==> config.mk <==
export PLATFORM = ihp-sg13g2
export DESIGN_NAME = apb_arbiter
export DESIGN_NICKNAME = d
export VERILOG_FILES = /design/src/rtl/apb_arbiter.sv
export SDC_FILE = /design/constraint.sdc
export NUM_CORES = 1
export LEC_CHECK = 0
export BUFFER_PORTS_ARGS = -buffer_cell sg13g2_buf_4
export CAP_MARGIN = 0
export CORE_MARGIN = 20
export CORE_UTILIZATION = 52
export DETAILED_ROUTE_END_ITERATION = 8
export MAX_ROUTING_LAYER = Metal4
export PLACE_DENSITY = 0.83
export SYNTH_ARGS = -nofsm -noshare
export SYNTH_HDL_FRONTEND = slang
export SYNTH_SLANG_ARGS = --single-unit
==> constraint.sdc <==
create_clock -name clk -period 3.64 [get_ports clk]
set_clock_uncertainty 0.05 [all_clocks]
set_input_delay 1.092 -clock clk [delete_from_list [all_inputs] [get_ports clk]]
set_output_delay 1.092 -clock clk [all_outputs]
set_load 0.1 [all_outputs]
==> src/rtl/apb_arbiter.sv <==
// apb_arbiter: round-robin two-master APB arbiter; optional ACCESS timeout with APB_ARB_TIMEOUT_EN
module apb_arbiter #(
    parameter int ADDR_WIDTH = 32,
    parameter int DATA_WIDTH = 32,
    parameter int TIMEOUT    = 255
) (
    input  logic                  clk,
    input  logic                  rts,
    input  logic [ADDR_WIDTH-1:0] m0_paddr,
    input  logic [DATA_WIDTH-1:0] m0_pdata,
    input  logic                  m0_psel,
    input  logic                  m0_penable,
    input  logic                  m0_pwrite,
    input  logic [3:0]            m0_pstb,
    output logic [DATA_WIDTH-1:0] m0_prdata,
    output logic                  m0_pready,
    output logic                  m0_perr,
    input  logic [ADDR_WIDTH-1:0] m1_paddr,
    input  logic [DATA_WIDTH-1:0] m1_pdata,
    input  logic                  m1_psel,
    input  logic                  m1_penable,
    input  logic                  m1_pwrite,
    input  logic [3:0]            m1_pstb,
    output logic [DATA_WIDTH-1:0] m1_prdata,
    output logic                  m1_pready,
    output logic                  m1_perr,
    output logic [ADDR_WIDTH-1:0] APB_paddr,
    output logic [DATA_WIDTH-1:0] APB_pdata,
    output logic                  APB_pwrite,
    output logic [3:0]            APB_pstb,
    output logic                  APB_psel,
    output logic                  APB_penable,
    input  logic [DATA_WIDTH-1:0] APB_prdata,
    input  logic                  APB_pready,
    input  logic                  APB_perr,
    output logic [1:0]            grant
);
    typedef enum logic [1:0] {IDLE, SETUP, ACCESS, RESP} state_t;
    state_t state, state_nxt;
    logic [1:0] req, elig, pick;
    logic take, done, tmo, last, perr_q;
    logic unused_ok;
    assign unused_ok = &{1'b0, m0_penable, m1_penable, TIMEOUT[0]};
`ifdef APB_ARB_TIMEOUT_EN
    localparam int CW = (TIMEOUT > 255) ? $clog2(TIMEOUT + 1) : 8;
    logic [CW-1:0] cnt;
    // count ACCESS cycles; held at zero everywhere else so each ACCESS starts fresh
    always_ff @(posedge clk) begin
        cnt <= (rts || state != ACCESS) ? '0 : cnt + 1'b1;
    end
    assign tmo = (state == ACCESS) && (cnt == CW'(TIMEOUT - 1));
`else
    assign tmo = 1'b0;
`endif
    // arbitration, next state and combinational port outputs
    always_comb begin
        req         = {m1_psel, m0_psel};
        elig        = (state == RESP) ? (req & ~grant) : req;
        pick        = (elig == 2'b11) ? (last ? 2'b01 : 2'b10) : elig;
        take        = (state == IDLE || state == RESP) && (elig != 2'b00);
        done        = (state == ACCESS) && (APB_pready || tmo);
        state_nxt   = take ? SETUP :
                      (state == SETUP) ? ACCESS :
                      done ? RESP :
                      (state == RESP) ? IDLE : state;
        APB_psel    = (state == SETUP) || (state == ACCESS);
        APB_penable = (state == ACCESS);
        m0_pready   = (state == RESP) && grant[0] && m0_psel;
        m1_pready   = (state == RESP) && grant[1] && m1_psel;
        m0_perr     = m0_pready && perr_q;
        m1_perr     = m1_pready && perr_q;
    end
    // state register, request capture on grant and response capture on completion
    always_ff @(posedge clk) begin
        if (rts) begin
            state      <= IDLE;
            grant      <= 2'b00;
            last       <= 1'b1;
            perr_q     <= 1'b0;
            APB_paddr  <= '0;
            APB_pdata  <= '0;
            APB_pwrite <= 1'b0;
            APB_pstb   <= '0;
            m0_prdata  <= '0;
            m1_prdata  <= '0;
        end else begin
            state <= state_nxt;
            if (take) begin
                grant      <= pick;
                last       <= pick[1];
                APB_paddr  <= pick[1] ? m1_paddr : m0_paddr;
                APB_pdata  <= pick[1] ? m1_pdata : m0_pdata;
                APB_pwrite <= pick[1] ? m1_pwrite : m0_pwrite;
                APB_pstb   <= pick[1] ? m1_pstb : m0_pstb;
            end else if (state == RESP) begin
                grant <= 2'b00;
            end
            if (done) begin
                perr_q <= APB_pready ? APB_perr : 1'b1;
                if (grant[0]) m0_prdata <= APB_pready ? APB_prdata : '0;
                if (grant[1]) m1_prdata <= APB_pready ? APB_prdata : '0;
            end
        end
    end
endmodule

==> ihp-sg13g2_excerpts/config.mk <==
# Some lines of ihp-sg13g2/config.mk
# A value set with ?= is a default, which the design's own settings replace.
export DONT_USE_CELLS += \
sg13g2_lgcp_1 \
sg13g2_sighold \
sg13g2_slgcp_1 \
sg13g2_dfrbp_2
export CORE_MARGIN ?= 17.5
export PLACE_DENSITY ?= 0.65
export MIN_ROUTING_LAYER    ?= Metal2
export MAX_ROUTING_LAYER    ?= Metal5
==> ihp-sg13g2_excerpts/tech.lef <==
# Some lines of ihp-sg13g2/lef/sg13g2_tech.lef
LAYER Metal2
  TYPE ROUTING ;
  DIRECTION VERTICAL ;
  PITCH 0.48 ;
  WIDTH 0.20 ;
END Metal2
LAYER Metal3
  TYPE ROUTING ;
  DIRECTION HORIZONTAL ;
  PITCH 0.42 ;
  WIDTH 0.20 ;
END Metal3
LAYER Metal4
  TYPE ROUTING ;
  DIRECTION VERTICAL ;
  PITCH 0.48 ;
  WIDTH 0.20 ;
END Metal4
LAYER Metal5
  TYPE ROUTING ;
  DIRECTION HORIZONTAL ;
  PITCH 0.42 ;
  WIDTH 0.20 ;
END Metal5
# Some lines of ihp-sg13g2/lef/sg13g2_stdcell.lef
SITE CoreSite
  CLASS CORE ;
  SIZE 0.48 BY 3.78 ;
END CoreSite
==> ihp-sg13g2_excerpts/setRC.tcl <==
# Some lines of ihp-sg13g2/setRC.tcl
# kohm/um and pF/um, for estimates until the routed wires are extracted.
set_layer_rc -layer Metal2 -resistance 2.53519E-03 -capacitance 1.69121E-04
set_layer_rc -layer Metal3 -resistance 1.54329E-03 -capacitance 1.82832E-04
set_layer_rc -layer Metal4 -resistance 6.31424E-04 -capacitance 1.66454E-04
set_layer_rc -layer Metal5 -resistance 6.84051E-04 -capacitance 8.57431E-05
set_wire_rc -signal -resistance 2.07259E-03 -capacitance 1.73072E-04
set_wire_rc -clock -resistance 2.48603E-03 -capacitance 1.44812E-04
==> ihp-sg13g2_excerpts/cells.lib <==
/* An excerpt, not the whole library; the values are those that the flow read. It holds, for a
   selection of cell families, the type with the most total area after synthesis of run 1. Some
   cells of the worst setup path after synthesis of run 1 are included. Some of that path's arcs
   have their delay table, in full. Other cells, attributes and tables are omitted. */
/* ihp-sg13g2/lib/sg13g2_stdcell_typ_1p20V_25C.lib */
library (sg13g2_stdcell_typ_1p20V_25C) {
  delay_model : table_lookup;
  capacitive_load_unit (1,pf);
  leakage_power_unit : "1pW";
  time_unit : "1ns";
  voltage_unit : "1V";
  nom_temperature : 25;
  nom_voltage : 1.2;
  operating_conditions (sg13g2_stdcell_typ_1p20V_25C) {
    process : 1;
    temperature : 25;
    voltage : 1.2;
  }
  lu_table_template (TIMING_DELAY_7x7ds1) {
    variable_1 : input_net_transition;
    variable_2 : total_output_net_capacitance;
  }
  cell (sg13g2_a21oi_1) {
    area : 9.072;
    cell_leakage_power : 114.477;
    pin (Y) {
      direction : "output";
      function : "!((A1*A2)+B1)";
    }
    pin (A1) {
      direction : "input";
      capacitance : 0.00301392;
    }
    pin (A2) {
      direction : "input";
      capacitance : 0.00304949;
    }
    pin (B1) {
      direction : "input";
      capacitance : 0.00287829;
    }
  }
  cell (sg13g2_and2_1) {
    area : 9.072;
    pin (X) {
      direction : "output";
      function : "(A*B)";
      timing () {
        related_pin : "B";
        timing_sense : positive_unate;
        timing_type : combinational;
        cell_rise (TIMING_DELAY_7x7ds1) {
          index_1 ("0.0186, 0.0966, 0.174, 0.3294, 0.6408, 1.263, 2.5074");
          index_2 ("0.001, 0.0234, 0.039, 0.0648, 0.108, 0.18, 0.3");
          values ( \
            "0.0708644, 0.139707, 0.183297, 0.254913, 0.374553, 0.573992, 0.906072", \
            "0.101782, 0.171414, 0.21506, 0.286705, 0.406499, 0.60576, 0.938076", \
            "0.12286, 0.19369, 0.237393, 0.309169, 0.428788, 0.628273, 0.960245", \
            "0.153264, 0.226618, 0.270243, 0.341977, 0.461873, 0.661303, 0.993491", \
            "0.194895, 0.275986, 0.319144, 0.390797, 0.510158, 0.709518, 1.04161", \
            "0.249501, 0.343695, 0.388548, 0.460117, 0.57928, 0.778562, 1.11102", \
            "0.321032, 0.436225, 0.485923, 0.559083, 0.679413, 0.879465, 1.2122" \
          );
        }
      }
    }
    pin (A) {
      direction : "input";
      capacitance : 0.00254256;
    }
    pin (B) {
      direction : "input";
      capacitance : 0.00253612;
    }
  }
  cell (sg13g2_dfrbpq_1) {
    area : 48.9888;
    cell_leakage_power : 510.516;
    pin (Q) {
      direction : "output";
      function : "IQ";
    }
    pin (CLK) {
      direction : "input";
      capacitance : 0.00276968;
    }
    pin (D) {
      direction : "input";
      capacitance : 0.00141962;
    }
    pin (RESET_B) {
      direction : "input";
      capacitance : 0.00508666;
    }
    ff (IQ,IQN) {
      clear : "RESET_B'";
      clocked_on : "CLK";
      next_state : "D";
    }
  }
  cell (sg13g2_inv_1) {
    area : 5.4432;
    pin (Y) {
      direction : "output";
      function : "!(A)";
      timing () {
        related_pin : "A";
        timing_sense : negative_unate;
        timing_type : combinational;
        cell_fall (TIMING_DELAY_7x7ds1) {
          index_1 ("0.0186, 0.0966, 0.174, 0.3294, 0.6408, 1.263, 2.5074");
          index_2 ("0.001, 0.0234, 0.039, 0.0648, 0.108, 0.18, 0.3");
          values ( \
            "0.0198838, 0.0721482, 0.106608, 0.163526, 0.258838, 0.417664, 0.68239", \
            "0.0396842, 0.11785, 0.155482, 0.21366, 0.309006, 0.467732, 0.732414", \
            "0.0504068, 0.151895, 0.196172, 0.259858, 0.357974, 0.517016, 0.781368", \
            "0.0639681, 0.20284, 0.259958, 0.33725, 0.447722, 0.613551, 0.87889", \
            "0.0825663, 0.278092, 0.355484, 0.457674, 0.59548, 0.788178, 1.07181", \
            "0.10692, 0.382434, 0.493138, 0.633677, 0.820791, 1.06594, 1.40599", \
            "0.138582, 0.518518, 0.678865, 0.883179, 1.1421, 1.4823, 1.92415" \
          );
        }
      }
    }
    pin (A) {
      direction : "input";
      capacitance : 0.00286745;
    }
  }
  cell (sg13g2_nand2_1) {
    area : 7.2576;
    cell_leakage_power : 81.2456;
    pin (Y) {
      direction : "output";
      function : "!(A*B)";
    }
    pin (A) {
      direction : "input";
      capacitance : 0.00288593;
    }
    pin (B) {
      direction : "input";
      capacitance : 0.00297812;
    }
  }
  cell (sg13g2_nor2_1) {
    area : 7.2576;
    pin (Y) {
      direction : "output";
      function : "!(A+B)";
      timing () {
        related_pin : "A";
        timing_sense : negative_unate;
        timing_type : combinational;
        cell_rise (TIMING_DELAY_7x7ds1) {
          index_1 ("0.0186, 0.0966, 0.174, 0.3294, 0.6408, 1.263, 2.5074");
          index_2 ("0.001, 0.0234, 0.039, 0.0648, 0.108, 0.18, 0.3");
          values ( \
            "0.0419479, 0.172917, 0.262696, 0.410879, 0.65908, 1.07259, 1.76256", \
            "0.0656106, 0.20404, 0.294121, 0.442904, 0.691418, 1.10509, 1.79543", \
            "0.078468, 0.231196, 0.322426, 0.471306, 0.720053, 1.13415, 1.82326", \
            "0.0942048, 0.278964, 0.376611, 0.528871, 0.778382, 1.19248, 1.88214", \
            "0.113173, 0.354733, 0.468592, 0.635964, 0.89528, 1.31255, 2.0027", \
            "0.138483, 0.462657, 0.607311, 0.806095, 1.09842, 1.54006, 2.23976", \
            "0.171975, 0.607649, 0.801928, 1.06065, 1.41535, 1.92632, 2.68189" \
          );
        }
      }
    }
    pin (A) {
      direction : "input";
      capacitance : 0.00304068;
    }
    pin (B) {
      direction : "input";
      capacitance : 0.00291906;
    }
  }
}
Yosys cells after proc, flatten, opt, wreduce, memory -nomap -nowiden
Index checks and enable logic that the tools add are counted.
Storage, ports and cells
  register bits after elaboration: 139
  bits of input ports: 178
  output and inout port bits: 141
  logic and storage cells: 49
Cells by class
  eq/ne operators: 4
  muxes and demuxes: 14
  bitwise operators: 2
  reductions and logical operators: 18
Operators with widths (count)
  $mux 32: 3
  $mux 2: 7
  $logic_and 1x1->1: 8
  $eq 2x2->1 const B: 3
  $mux 4: 1
  $reduce_and 2->1: 2
  $reduce_bool 2->1: 2
  $reduce_bool 4->1: 1
  $mux 1: 3
  $reduce_bool 3->1: 1
  $and 2x2->2: 1
  $eq 2x1->1 const B: 1
  $logic_not 2->1: 1
  $logic_or 1x1->1: 2
  $not 2->2: 1
  $reduce_or 2->1: 1

Logic depth before layout (Yosys ltp)
Gate-level depths: netlist of run 1.
  word-level depth: 6
  depth in mapped cells: 9
  depth with buffers taken out: 5

Least setup slack after synthesis of run 1
OpenSTA, ideal clock, no wires.
  path type: input port to output port
  start: input m1_psel
  end: output m1_perr
  data arrival time: 2.276 ns
  data required time: 2.498 ns
  setup slack: 0.222 ns
  stages on the path: 3
  path buffers: 0
  path through: inv_1 -> nor2_1 -> and2_1
Between the ends
  word-level cells in the longest chain between the ends: 2
RTL lines
  start, declared: line 20  | input logic m1_psel,
  $logic_and 1x1->1: line 69  | m1_pready = (state == RESP) && grant[1] && m1_psel;
  via m1_pready: line 25  | output logic m1_pready,
  $logic_and 1x1->1: line 71  | m1_perr = m1_pready && perr_q;
  end, declared: line 26  | output logic m1_perr,
The timed path passes the listed nets, and every way through them passes these cells.

Worst setup path in the final report of run 1
  start: input m1_psel
  end: output m1_perr
Between the ends
  word-level cells in the longest chain between the ends: 2
RTL lines (line)
  $logic_and 1x1->1: 69
  $logic_and 1x1->1: 71
No other way between the ends.

The excerpt's cells in the synthesized netlist of run 1
Cells by type
  dfrbpq_1: count 139, area of all instances 6809.4 um^2
  nand2_1: count 181, area of all instances 1313.6 um^2
  a21oi_1: count 137, area of all instances 1242.9 um^2
  inv_1: count 70, area of all instances 381.0 um^2
  and2_1: count 8, area of all instances 72.6 um^2
  nor2_1: count 5, area of all instances 36.3 um^2
  types not in the excerpt (19): count 186, area of all instances 2629.0 um^2
  total: count 726, area of all instances 12484.8 um^2

Slew, load and delay along the worst setup path after synthesis of run 1
OpenSTA, ideal clock, no wires.
Launch
  path type: input port to output port
  arrival at the input port: 1.0920 ns
Arc by arc
  inv_1: timing arc A to Y, transitions rise to fall, input transition 0.0000 ns, load 0.0118 pF, cell delay 0.0375 ns
  nor2_1: timing arc A to Y, transitions fall to rise, input transition 0.0383 ns, load 0.1026 pF, cell delay 0.6362 ns
  and2_1: timing arc B to X, transitions rise to rise, input transition 0.8430 ns, load 0.1000 pF, cell delay 0.5105 ns
End of the path
  data arrival time: 2.2762 ns
  data required time: 2.4980 ns
  setup slack: 0.2218 ns

==> results.ini, run 1 <==
[worst_setup_path]
critPathLaunchType=primary input
cp_slowest_cell=nor2_1
crit_path_frequent_cell=buf_4
reg2reg_from=state[1]$_SDFFE_PP0P_
crit_fanout=6
worstPathArrival_ns=1.70
crit_chain=buf_4 -> inv_1 -> nor2_1 -> and2_1 -> buf_4
r2r-end=m1_prdata[5]$_SDFFE_PP0P_
crit_path_end_kind=output port
worst-r2r-cell-count=9
critPathKind=in -> out
max_stage_delay_ns=0.16
cp.required_ns=2.50
r2r_setup_slack_ns=1.79

[place]
place_congestion=0.793
dpl.hpwl_mm=28.0
dpl_cell_area_um2=17600
io_buffers=316
place_ws_ns=0.805

[sta]
fin_crit_sh_pct=78.2
period_needed_ns=2.84
layout_setup_ws_ns=0.795
setup_tns_ns=0
clock.fmax_mhz=352
slew_viol_final=0
finalHoldViolations=0
slew_headroom_pct=86.1
rsz0062_at_grt=no
tightest_slew_ns=0.349
setup_viol=0
timing.hold.ws_ns=0.249
drv_fanout=1

[global_routing]
first_global_vias=6892
antenna_found_initial=0
track_usage_pct=17.1
grt_max_degree=17
gr-total-overflow=0
grt_first_pass_wirelength_mm=52.6

[power]
seqPwrFrac_pct=41.9
p_clk_share_pct=32.8
p_leak_nw=433
switching_share_pct=28.8
combPwrFrac_pct=25.2
p_per_area_nw_per_um2=297
power_switching_w=0.00164
intPower_w=0.00405
ir_worst_vdd_uv=8130

[floorplanning]
tap_cells=0
initial_core_util_pct=53.4
core_area_um2=23400
die_area_um2=38000
io_pins=319
die_w_um=195
rows=40
die_h_um=195

[final_layout]
layout.nets=1431
final_cell_mix=buf_4 (316), nand2_1 (181), dfrbpq_1 (139), tiehi (139), a21oi_1 (137)
fillCellCount=925
n_antenna_cell=0
area_growth_pct=53.6
drive_gt1_share_pct=31.2
final_area_um2=19200
layout.cells.most_common=buf_4

[detailed_routing]
wl_per_cell_um=27.8
vias=6725
routed_via_density=5.33
first_pass_iters=5
drcViolationCount=0
postRouteAntennaNets=0
drt_iter0_drc=367
totalWireLength_mm=35.1

[clock_network]
clk_pin_slew_ns=0.02
insertion_delay_ns=0.37
cts_setup_buffers=0
numCtsBuffers=49
tritoncts=built
clock-sinks=139
cts_buffer_depth=3
cts-root-buf=buf_8
cts_max_level=5
post_cts_resize_count=0
cts-hold-fix-buffers=0

[min_path]
holdCritStartpoint=m1_prdata[28]$_SDFFE_PP0P_
min_path_cells=2
hold_path_end=m1_prdata[28]$_SDFFE_PP0P_
hold_class=reg -> reg

[logic_synthesis]
ys.flop_type=dfrbpq_1
synth_top_area_cell=dfrbpq_1
synth.area.top_cells=dfrbpq_1 (55%), nand2_1 (11%), a21oi_1 (10%), a221oi_1 (8.0%), buf_8 (3.6%)
yosys.cell_types.count=25
synth_cells=726
synth_top_area_share_pct=54.5
seq_area_frac_synth_pct=54.5
synth_seq_cells=139
ys_warn_count=1
synth_area_um2=12500
postSynthAreaPerCell_um2=17.2

[flow_run]
cap_violations=0

[status]
status=finished with violations
violations=max-fanout violations

-- area by class of cell --
| type | count | area [um^2] | area share (%) |
|---|---|---|---|
| inverters | 70 | 381 | 1.99 |
| clock buffers | 49 | 1500 | 7.84 |
| multi-input cells | 448 | 4170 | 21.7 |
| tie cells | 139 | 1010 | 5.26 |
| repair buffers | 406 | 5250 | 27.4 |
| flip-flops and latches | 139 | 6810 | 35.5 |
| clock inverters | 11 | 59.9 | 0.312 |
-- registers in the layout, summed over array words and instances (netlist names) --
name        count
last            1
APB_pstb        4
APB_paddr      32
APB_pwrite      1
grant           2
APB_pdata      32
state           2
m0_prdata      32
m1_prdata      32
perr_q          1
-- routing by layer --
| metal | track usage (%) | wire length, um | part of all wire (%) |
|---|---|---|---|
| Metal5 | - | 0 | 0 |
| Metal4 | 0.244 | 939 | 2.7 |
| Metal3 | 19.1 | 15500 | 44 |
| Metal2 | 31.4 | 18700 | 53 |
-- Yosys cell counts (2+ instances only) --
library cell / instances
a21oi_1: 137
a221oi_1: 69
and2_1: 8
buf_1: 13
buf_16: 5
buf_2: 19
buf_4: 10
buf_8: 19
dfrbpq_1: 139
dlygate4sd2_1: 2
inv_1: 70
nand2_1: 181
nand2_2: 23
nand2b_1: 3
nand3_1: 2
nand3b_1: 2
nor2_1: 5
nor2b_1: 3
nor3_1: 4
o21ai_1: 7
-- through the flow --
stage	util, %	std cells	total power [W]
finish	82.1	1262	0.00569
detailed placement	75.4	1202	0.00382
CTS	82.1	1262	0.00570
global placement	75.4	1202	0.00380
floorplan	-	864	0.00344
global route	82.1	1262	0.00586
-- logic make-up after synthesis --
family,Yosys count,synth area share (%)
AND/OR/NAND/NOR,232,14.6
AO/OA/AOI/OAI,214,18.6
flip-flops,139,54.5
buffers and inverters,138,12.0
XOR/XNOR,1,0.116
multiplexers,1,0.160
other,1,0.0581
-- power groups by stage --
stage	logic, W	registers [W]	clock network (W)
2_1_floorplan	0.000445	0.00299	0
4_1_cts	0.00143	0.00239	0.00188
5_1_grt	0.00151	0.00240	0.00196
3_3_place_gp	0.00141	0.00239	0
6_report	0.00144	0.00239	0.00187
3_5_place_dp	0.00142	0.00240	0
-- how the worst max path moves through the flow --
| stage | start | end | slack [ns] | cells past startpoint |
|---|---|---|---|---|
| finish | m1_psel | m1_perr | 0.80 | 5 |
| global route | m1_psel | m1_perr | 0.76 | 5 |
| CTS | m1_psel | m1_perr | 0.80 | 5 |
| detailed placement | m1_psel | m1_perr | 0.81 | 5 |
| global placement | m1_psel | m1_perr | 0.81 | 5 |
| floorplan | m1_psel | m1_perr | 0.22 | 3 |
-- critical path, delay by kind of cell --
family	cells	cell delay, ns
buffers and inverters	3	0.31
and+or+nand+nor	2	0.29
Power figures use the tool's default switching activity.
==> run 2, diff against run 1 <==
--- a/config.mk
+++ b/config.mk
@@ -8,10 +8,10 @@
 export BUFFER_PORTS_ARGS = -buffer_cell sg13g2_buf_4
 export CAP_MARGIN = 0
 export CORE_MARGIN = 20
-export CORE_UTILIZATION = 52
+export CORE_UTILIZATION = 50
 export DETAILED_ROUTE_END_ITERATION = 8
 export MAX_ROUTING_LAYER = Metal4
-export PLACE_DENSITY = 0.83
+export PLACE_DENSITY = 0.8
 export SYNTH_ARGS = -nofsm -noshare
 export SYNTH_HDL_FRONTEND = slang
 export SYNTH_SLANG_ARGS = --single-unit
==> constraint.sdc (replaced) <==
create_clock -name clk -period 3 [get_ports clk]
set_clock_uncertainty 0.05 [all_clocks]
set_input_delay 0.9 -clock clk [delete_from_list [all_inputs] [get_ports clk]]
set_output_delay 0.9 -clock clk [all_outputs]
set_load 0.1 [all_outputs]
==> run 2 against run 1 <==
  * The run still ends with max-fanout violations unresolved
  * Clock power rose by 21%
  * Sequential cell count did not move
  * Hold slack got worse by 0.0033 ns
  * Die area rose by 3.2%
  * Register-to-register slack got worse by 0.50 ns
  * Setup slack got worse by 0.16 ns
  * Non-clock buffer count rose by 6
  * First-iteration DRC count fell by 9.5%
  * Sequential power rose by 21%
  * Critical path depth did not move
  * Largest power group unchanged
==> results.ini, run 2 (synthesis results as in run 1) <==
[place]
dpl.hpwl_mm=28.0
place_congestion=0.784
io_buffers=316

[final_layout]
drive_gt1_share_pct=31.5
final_cell_mix=buf_4 (316), nand2_1 (181), dfrbpq_1 (139), tiehi (139), a21oi_1 (137)
area_growth_pct=54.1
layout.nets=1437
layout.cells.most_common=buf_4
n_antenna_cell=0

[min_path]
holdCritStartpoint=m1_prdata[30]$_SDFFE_PP0P_
min_path_cells=2
hold_path_end=m1_prdata[30]$_SDFFE_PP0P_
hold_class=reg -> reg

[detailed_routing]
wl_per_cell_um=26.9
drt-metal2-wl_mm=17.5
drcViolationCount=0
postRouteAntennaNets=0
first_pass_iters=4
totalWireLength_mm=34.1
vias=6593
drt_iter0_drc=332
dr_wl_metal3_mm=15.9
routed_via_density=5.20
metal4_length_um=708
highest_layer=Metal4

[worst_setup_path]
critPathLaunchType=primary input
crit_path_end_kind=output port
crit_fanout=6
r2r-end=m1_prdata[8]$_SDFFE_PP0P_
reg2reg_from=state[1]$_SDFFE_PP0P_
r2r_setup_slack_ns=1.29
worstPathArrival_ns=1.42
worst-r2r-cell-count=8
critPathKind=in -> out
cp.required_ns=2.05

[clock_network]
clock-sinks=139
clk_pin_slew_ns=0.03
cts-hold-fix-buffers=0
cts-root-buf=buf_8
cts_setup_buffers=0
numCtsBuffers=49
post_cts_resize_count=0
tritoncts=built
cts_buffer_depth=3
cts_max_level=5
insertion_delay_ns=0.37

[floorplanning]
rows=41
io_pins=319
die_w_um=198
die_h_um=198
tap_cells=0
die_area_um2=39200
core_area_um2=24400
initial_core_util_pct=51.2

[sta]
tightest_slew_ns=0.298
setup_tns_ns=0
slew_headroom_pct=88.1
clock.fmax_mhz=422
timing.hold.ws_ns=0.246
rsz0062_at_grt=no
fin_crit_sh_pct=79.0
slew_viol_final=0
finalHoldViolations=0
setup_viol=0
period_needed_ns=2.37
drv_fanout=1

[status]
violations=max-fanout violations
status=finished with violations

[global_routing]
antenna_found_initial=0
first_global_vias=6959
grt_first_pass_wirelength_mm=50.5
gr-total-overflow=0
track_usage_pct=16.0
grt_max_degree=17

[power]
power_switching_w=0.00198
intPower_w=0.00492
ir_worst_vdd_uv=4200
switching_share_pct=28.7
p_clk_share_pct=32.8
seqPwrFrac_pct=41.9
p_leak_nw=492
p_per_area_nw_per_um2=359
combPwrFrac_pct=25.2

[flow_run]
cap_violations=0

## run 2: metrics by stage
step	instances	setup WS, ns	cell area, um^2	power, W	util (%)
floorplan	864	0.284	13500	0.00417	-
global placement	1208	0.641	17700	0.00462	72.4
detailed placement	1208	0.632	17700	0.00465	72.4
CTS	1268	0.627	19200	0.00692	78.8
global route	1268	0.591	19200	0.00713	78.8
finish	1268	0.630	19200	0.00691	78.8
## run 2: worst max path at each step
| stage | start | end | cells past startpoint |
|---|---|---|---|
| after floorplan | m0_psel | m0_perr | 3 |
| after global placement | m1_psel | m1_perr | 5 |
| after detailed placement | m1_psel | m1_perr | 5 |
| after CTS | m1_psel | m1_perr | 5 |
| after global routing | m1_psel | m1_perr | 5 |
| final | m1_psel | m1_perr | 5 |
## run 2: layout make-up
class / count / area (um^2)
clock buffers: 49 / 1500
clock inverters: 11 / 59.9
fillers: 1015 / 5160
inverters: 70 / 381
multi-input cells: 448 / 4170
flip-flops and latches: 139 / 6810
tie cells: 139 / 1010
repair buffers: 412 / 5300
## run 2: worst max-delay path: stages
cell	delay, ns
buf_4	0.08
inv_1	0.07
nor2_2	0.09
and2_1	0.11
buf_4	0.16
## run 2: power groups by stage
stage	Combinational, W	Clock, W	Sequential [W]
2_1_floorplan	0.000541	0	0.00363
3_3_place_gp	0.00172	0	0.00290
3_5_place_dp	0.00173	0	0.00291
4_1_cts	0.00174	0.00228	0.00290
5_1_grt	0.00183	0.00238	0.00291
6_report	0.00174	0.00227	0.00290
## run 2: per-layer routing
metal | vias up | global-route usage (%)
Metal1 | 3517 | -
Metal2 | 2965 | 28.0
Metal3 | 111 | 18.9
Metal4 | 0 | 0.239
Metal5 | - | -
